File: config.mk
export PLATFORM = ihp-sg13g2
export DESIGN_NAME = rom_streamer
export DESIGN_NICKNAME = d
export VERILOG_FILES = /design/src/rtl/rom_streamer_pkg.sv /design/src/rtl/rom_streamer.sv
export SDC_FILE = /design/constraint.sdc
export NUM_CORES = 1
export LEC_CHECK = 0
export BUFFER_PORTS_ARGS = -buffer_cell sg13g2_buf_4
export CORE_AREA = 18 18 81 84
export DETAILED_ROUTE_END_ITERATION = 12
export DIE_AREA = 0 0 99 102
export PLACE_DENSITY = 0.8
export SYNTH_ARGS = -nofsm -noshare
export SYNTH_HDL_FRONTEND = slang
export SYNTH_SLANG_ARGS = --single-unit
File: constraint.sdc
create_clock -name clk -period 1.4 [get_ports clk]
set_clock_uncertainty 0.2 [all_clocks]
set_input_delay 0.07 -clock clk [delete_from_list [all_inputs] [get_ports clk]]
set_output_delay 0.07 -clock clk [all_outputs]
set_load 0.005 [all_outputs]
File: src/rtl/rom_streamer_pkg.sv
// Shared types and widths for the ROM message streamer.
// State encoding plus the ROM address/data widths used by the parent wiring.
package rom_streamer_pkg;

  localparam int ADDR_W = 9;
  localparam int DATA_W = 8;

  typedef enum logic [1:0] {
    ST_IDLE  = 2'd0,
    ST_FETCH = 2'd1,
    ST_LOAD  = 2'd2,
    ST_SEND  = 2'd3
  } state_t;

endpackage

File: src/rtl/rom_streamer.sv
// Streams MSG_LEN bytes from an external sync-read ROM; first byte valid 3 edges after start, 1 byte/3 cycles.
// Backpressure: o_data/o_valid hold while i_ready is low; i_start is ignored until the block is idle again.
module rom_streamer
  import rom_streamer_pkg::*;
#(
  parameter int MSG_LEN = 16
) (
  input  logic              clk,
  input  logic              rst_n,
  input  logic              i_start,
  output logic [ADDR_W-1:0] o_addr,
  input  logic [DATA_W-1:0] i_rom_data,
  output logic              o_valid,
  input  logic              i_ready,
  output logic [DATA_W-1:0] o_data,
  output logic              o_busy,
  output logic              o_done
);

  localparam logic [ADDR_W-1:0] LAST_IDX = ADDR_W'(MSG_LEN - 1);

  state_t state;
  logic   xfer;

  assign xfer = o_valid & i_ready;

  always_ff @(posedge clk or negedge rst_n) begin
    if (!rst_n) begin
      state   <= ST_IDLE;
      o_addr  <= '0;
      o_data  <= '0;
      o_valid <= 1'b0;
      o_busy  <= 1'b0;
      o_done  <= 1'b0;
    end else begin
      o_done <= 1'b0;
      case (state)
        ST_IDLE: begin
          if (i_start) begin
            o_addr <= '0;
            o_busy <= 1'b1;
            state  <= ST_FETCH;
          end
        end
        // ROM samples o_addr on the edge leaving FETCH, data arrives during LOAD
        ST_FETCH: state <= ST_LOAD;
        ST_LOAD: begin
          o_data  <= i_rom_data;
          o_valid <= 1'b1;
          state   <= ST_SEND;
        end
        ST_SEND: begin
          if (xfer) begin
            o_valid <= 1'b0;
            // the last index stops the stream, so the address never wraps past 511
            if (o_addr == LAST_IDX) begin
              o_busy <= 1'b0;
              o_done <= 1'b1;
              state  <= ST_IDLE;
            end else begin
              o_addr <= o_addr + 1'b1;
              state  <= ST_FETCH;
            end
          end
        end
        default: state <= ST_IDLE;
      endcase
    end
  end

endmodule

==> results.md, run 1 <==
- Status: finished, final reports clean
- Max Fclk: approximately 760 MHz
- Placed Cells: 124
- Pleak: 116 nW
- Top FF cell, synth: dfrbpq_1
- Fin util: 63.6%
- Layout cell share with drive strength beyond 1: 28.2%
- # DRC: 0
- Well Taps: 0
- Post-Syn Nets: 102
- Cell taking the most area after synthesis: dfrbpq_1
- Clk Latency, worst-skew pair: 0.20 ns
- Final GP Congestion: 0.500
- First-pass GRT wire length: 5.95 mm
- Core Area: 4010 µm²
- Crit-path cells: dlygate4sd3_1 -> buf_4 -> and4_1 -> buf_1 -> and2_1 -> mux2_1 -> a21o_1
- Total gr overflow: 0
- Die H: 102 µm
- R2r startpoint: state[1]
- Root Driver: buf_2
- Row Count: 17
- Remaining antenna violation count: 0
- Metal4 wire len: 110 µm
- Sequential area share after synthesis: between 50% and 60%
- Hold Crit Start: o_busy
- Final-report hold violation count: 0
- Crit path largest cell delay: 0.36 ns
- Largest net degree at the start of global routing: 9
- Slew Limit Fails: 0
- GRT Total Usage: under 10%
- Yosys warning count: 1
- FF+latch area: ~1100 µm²
- Synth top area share: between 50 and 60%
- CP startpoint: i_ready
- H-tree levels: 2
- Max cap viols: 0
- Metal3 Use GR: 9.33%
- Multi-input combinational cell area: ~740 µm²
- Routed via count: 860
- DRT Pass-1 Iters: 4
- PD cells: 720 nW/µm²
- #FFs+latches synth: 22
- Peak VDD IR: 9140 µV
- RSZ-0062 raised after global routing: false
- Synth Cell Area: 1850 µm²
- CP startpoint kind: primary input
- Crit path DAT: 1.20 ns
- Max_slew headroom: 87.4%
- Final worst path period need: 1.31 ns
- WL Metal2: 1.78 mm
- Critical path's slowest cell: dlygate4sd3_1
- Cell family with most CP delay: buffers and inverters
- Top cells by area, synth: dfrbpq_1, mux2_1, nor2_1
- Hpwl dp: 2.70 mm
- Crit path buffers/inverters: 3
- Area Overhead vs Synth: 37.7%
- Fin crit share: 93.6%
- Layout fillers: between 150 and 200
- # resized after CTS: 0
- Post-CTS Hold Fix Bufs: 11
- Initial antenna violation count: 0
- Distinct cells, synth: 26
- GR Util Metal2: 12.9%
- Initial DRC count: 62
- Worst slew pin tran: between 0.3 and 0.4 ns
- Fin cells: 142
- CP max FO: 8
- Post-CTS setup repair buffer count: 0
- Top post-synthesis cells by count: dfrbpq_1, mux2_1, nor2_1
- DIE AREA: 10100 µm²
- Final Setup Violations: 0
- TritonCTS clock tree: built
- Clock Sinks: 22
- Vias per cell: 6.06
- CTS Buf Count: 5
- CP required: 1.29 ns
- Most numerous cell in the Yosys netlist: dfrbpq_1
- Max Root-Sink Buffers: 2
- Metal3 WL post-DR: about 1.8 mm
- GR Layer Usage Metal4: 0%
- Die Span X: 99 µm
- Antenna cells: 0
- Avg WL per Cell: 25.9 µm
- Routed WL: about 3.7 mm
- Vias in the first global route: between 900 and 1000
- Initial Util: 46.2%
- Setup TNS: 0 ns
- Clk pin slew, worst setup/hold paths: 0.07 ns
- Port Buffers: 31
- GR peak layer: Metal2
- Crit Path Class: primary input to register
- Avg Inst Size Synth: 20.6 µm²
- Post-layout net count: 154
- CP Capture Type: register
- # IOs: 32
- Max-fanout violation count: 0
- Cells after Synth: 90
- Hold Crit Class: register to register
power by group:
group          internal, mW  switching [mW]  total [mW]
Sequential             1.09           0.104        1.19
Clock                0.0757           0.132       0.208
Combinational         0.300           0.136       0.436
per-layer routing:
layer   share of wire, %  up-vias
Metal1                 -      440
Metal3                49       20
Metal2                48      400
Metal5                 0        -
Metal4               3.0        0
worst reg2reg max path, stage by stage, from the launching register on:
cell and delay (ns):
dfrbpq_1 0.26, and4_1 0.28, buf_1 0.15, and2_1 0.10, mux2_1 0.09, a21o_1 0.07
through the flow:
step / total power [mW] / setup slack [ns] / hold WS [ns] / area [µm²]
after floorplan: 1.34 / 0.260 / -0.0330 / 1850
after global placement: 1.61 / 0.197 / 0.0595 / 2320
after detailed placement: 1.62 / 0.165 / 0.0589 / 2320
after CTS: 1.85 / 0.109 / 0.119 / 2550
after global routing: 1.93 / 0.0424 / 0.147 / 2550
final: 1.84 / 0.0890 / 0.116 / 2550
logic make-up (layout without fill, tap and decap cells):
family | after synthesis | in the layout | share of synthesized area, %
AND/OR/NAND/NOR | 38 | 38 | 20.3
flip-flops | 22 | 22 | 58.2
AO/OA/AOI/OAI | 13 | 13 | 7.25
multiplexers | 11 | 11 | 10.8
buffers and inverters | 4 | 56 | 1.96
XOR/XNOR | 2 | 2 | 1.57
placed cells by master, fill, tap and decap left out, drive strengths merged, types with 2 or more instances in the layout:
| master | count |
|---|---|
| a21o | 3 |
| a21oi | 4 |
| and2 | 3 |
| and4 | 2 |
| buf | 42 |
| dfrbpq | 22 |
| dlygate4sd3 | 11 |
| inv | 3 |
| mux2 | 11 |
| nand2 | 4 |
| nand3 | 5 |
| nand4 | 3 |
| nor2 | 11 |
| nor2b | 2 |
| nor4 | 2 |
| o21ai | 6 |
| or3 | 2 |
worst paths after layout:
path                             end  slack [ns]  cells past startpoint
min reg2reg                   o_busy        0.12                      2
max in group asynchronous  o_data[0]        0.47                      3
min in group asynchronous  o_addr[3]        0.22                      2
max                        o_addr[6]        0.09                      7
max reg2reg                o_addr[6]        0.13                      5
min                           o_busy        0.12                      2
layout make-up:
type	instances	share of cell area (%)
Clock buffer	5	1.78
Clock inverter	2	0.427
Inverter	1	0.213
Multi-Input combinational cell	64	28.9
Sequential cell	22	42.2
Timing Repair Buffer	48	26.4
registers in the layout, summed over array words and instances, names as in the netlist:
register / count
o_addr: 9
o_busy: 1
o_done: 1
o_data: 8
state: 2
o_valid: 1
(Power assumes the default switching activity.)
==> run 2, diff against run 1 <==
CORE_AREA = 17 17 80 83   (was 18 18 81 84)
DIE_AREA = 0 0 97 100   (was 0 0 99 102)
==> run 2 against run 1 <==
Setup slack improved by 0.024 ns. Sequential power barely moved. Die area decreased by 3.9%. Utilization is 4.4 points higher. Count of clock-buffer cells in the layout stayed put. Register-to-register slack got worse by 0.02 ns. Hold slack better by 0.014 ns. First-iteration DRC count increased by 9.7%. Final cell count is 1.4% higher. Sequential share of layout area shrank 0.24 points. Total power about the same. Wire length decreased by 2.7%.
==> results.md, run 2 (same netlist as run 1, synthesis figures left out) <==
- Status: finished, final reports clean (unchanged)
- Max_slew headroom: 91.3% (was 87.4%)
- Vias per cell: 6.01 (was 6.06)
- FF-to-FF path depth: 4 (was 5)
- Post-layout net count: 156 (was 154)
- Pleak: 100 nW (was 116 nW)
- Total gr overflow: 0 (unchanged)
- Clk Latency, worst-skew pair: 0.20 ns (about the same)
- Power, Total: 1.84 mW (about the same)
- Routed WL: 3.58 mm (was 3.67 mm)
- CP required: 1.28 ns (was 1.29 ns)
- Die H: 100 µm (was 102 µm)
- Well Taps: 0 (unchanged)
- First-pass GRT wire length: 5.98 mm (was 5.95 mm)
- DIE AREA: 9700 µm² (was 10100 µm²)
- Die Span X: 97 µm (was 99 µm)
- GRT Total Usage: 5.86% (was 5.49%)
- Hold path cells: 1 (was 2)
- Final GP Congestion: 0.529 (was 0.500)
- Slew Limit Fails: 0 (unchanged)
- Peak VDD IR: 4020 µV (was 9140 µV)
- Vias in the first global route: 890 (was 902)
- # resized after CTS: 0 (unchanged)
- # IOs: 32 (unchanged)
- Max reg flops: 9 (unchanged)
- WL Metal2: 1.71 mm (was 1.78 mm)
- Area Overhead vs Synth: 38.5% (was 37.7%)
- Metal4 wire len: 66 µm (was 110 µm)
- Clk pin slew, worst setup/hold paths: 0.07 ns (about the same)
- Initial Util: 49.1% (was 46.2%)
- Crit path DAT: 1.17 ns (was 1.20 ns)
- Root Driver: buf_2 (unchanged)
- Final Setup Violations: 0 (unchanged)
- Largest regs: o_addr (9), o_data (8), state (2) (unchanged)
- Max Root-Sink Buffers: 2 (unchanged)
- Port Buffers: 31 (unchanged)
- Setup TNS: 0 ns (unchanged)
- Largest net degree at the start of global routing: 9 (unchanged)
- Final-report hold violation count: 0 (unchanged)
- Clock Sinks: 22 (unchanged)
- TritonCTS clock tree: built (unchanged)
- PnR worst setup slack: 0.113 ns (was 0.0890 ns)
- Most frequent cells in the layout: buf_4, dfrbpq_1, nor2_1, mux2_1, dlygate4sd3_1 (unchanged)
- Max cap viols: 0 (unchanged)
- Initial DRC count: 68 (was 62)
- CP Capture Type: register (unchanged)
- Remaining antenna violation count: 0 (unchanged)
- R2R setup slack: 0.11 ns (was 0.13 ns)
- Final worst path period need: 1.29 ns (was 1.31 ns)
- Initial antenna violation count: 0 (unchanged)
- Antenna cells: 0 (unchanged)
- CP startpoint kind: register (was primary input)
- Crit Path Class: register to register (was primary input to register)
- Metal3 WL post-DR: 1.80 mm (was 1.79 mm)
- CP max FO: 8 (unchanged)
- # DRC: 0 (unchanged)
- Top sig layer: Metal4 (unchanged)
- Row Count: 16 (was 17)
- Hold Crit Class: register to register (unchanged)
- Most flop-heavy register: o_addr (unchanged)
- PD cells: 716 nW/µm² (was 720 nW/µm²)
- H-tree levels: 2 (unchanged)
- Max Fclk: 777 MHz (was 763 MHz)
- Layout cell share with drive strength beyond 1: 27.8% (was 28.2%)
- RSZ-0062 raised after global routing: false (unchanged)
- Worst slew pin tran: 0.218 ns (was 0.315 ns)
- CTS Buf Count: 5 (unchanged)
- Hpwl dp: 2.68 mm (was 2.70 mm)
- Max-fanout violation count: 0 (unchanged)
- Routed via count: 865 (was 860)
- Most common cell after layout, fill and taps aside: buf_4 (unchanged)
- Setup WS pre-CTS: 0.152 ns (was 0.165 ns)
- DRT Pass-1 Iters: 4 (unchanged)
- Core Area: 3770 µm² (was 4010 µm²)
- Fin crit share: 92.0% (was 93.6%)
- Avg WL per Cell: 24.8 µm (was 25.9 µm)
[run 2: timing repair]
| action | in CTS | in global routing |
|---|---|---|
| hold buffers | 11 | 0 |
| hold endpoints to repair | 14 | 0 |
| setup buffers | 0 | 0 |
[run 2: stage by stage]
stage               cell area (µm²)  utilization, %  hold WS [ns]  instances
floorplan                      1850               -       -0.0330         90
global placement               2330            61.7        0.0711        126
detailed placement             2330            61.7        0.0731        126
CTS                            2570            68.0         0.132        144
global route                   2570            68.0         0.147        144
finish                         2570            68.0         0.130        144
[run 2: area by class of cell]
class / count / area [µm²]
Clock buffer: 5 / 45.4
Clock inverter: 2 / 10.9
Fill cell: 158 / 1210
Inverter: 1 / 5.44
Multi-Input combinational cell: 64 / 738
Sequential cell: 22 / 1080
Timing Repair Buffer: 50 / 688
[run 2: worst paths after layout]
| path | startpoint | to |
|---|---|---|
| worst max-delay path | o_addr[0] | o_addr[7] |
| worst min-delay path | o_data[4] | o_data[4] |
| worst max register to register | o_addr[0] | o_addr[7] |
| worst min register to register | o_data[4] | o_data[4] |
| max in group asynchronous | rst_n | o_addr[7] |
| min in group asynchronous | rst_n | state[1] |
[run 2: worst max-delay path: stages (launching register included)]
cell,delay (ns)
dfrbpq_1,0.28
and4_2,0.25
nand3_1,0.20
a21oi_2,0.12
a21o_1,0.13
[run 2: report_power, final]
group / total [mW] / switching [mW] / internal [mW]
Clock: 0.205 / 0.129 / 0.0756
Sequential: 1.19 / 0.103 / 1.09
Combinational: 0.441 / 0.139 / 0.302
Total: 1.84 / 0.370 / 1.47
[run 2: metal layers]
layer	global-route usage (%)	vias to the layer above
Metal5	0	-
Metal4	0	0
Metal3	9.15	14
Metal2	15.2	406
Metal1	-	445
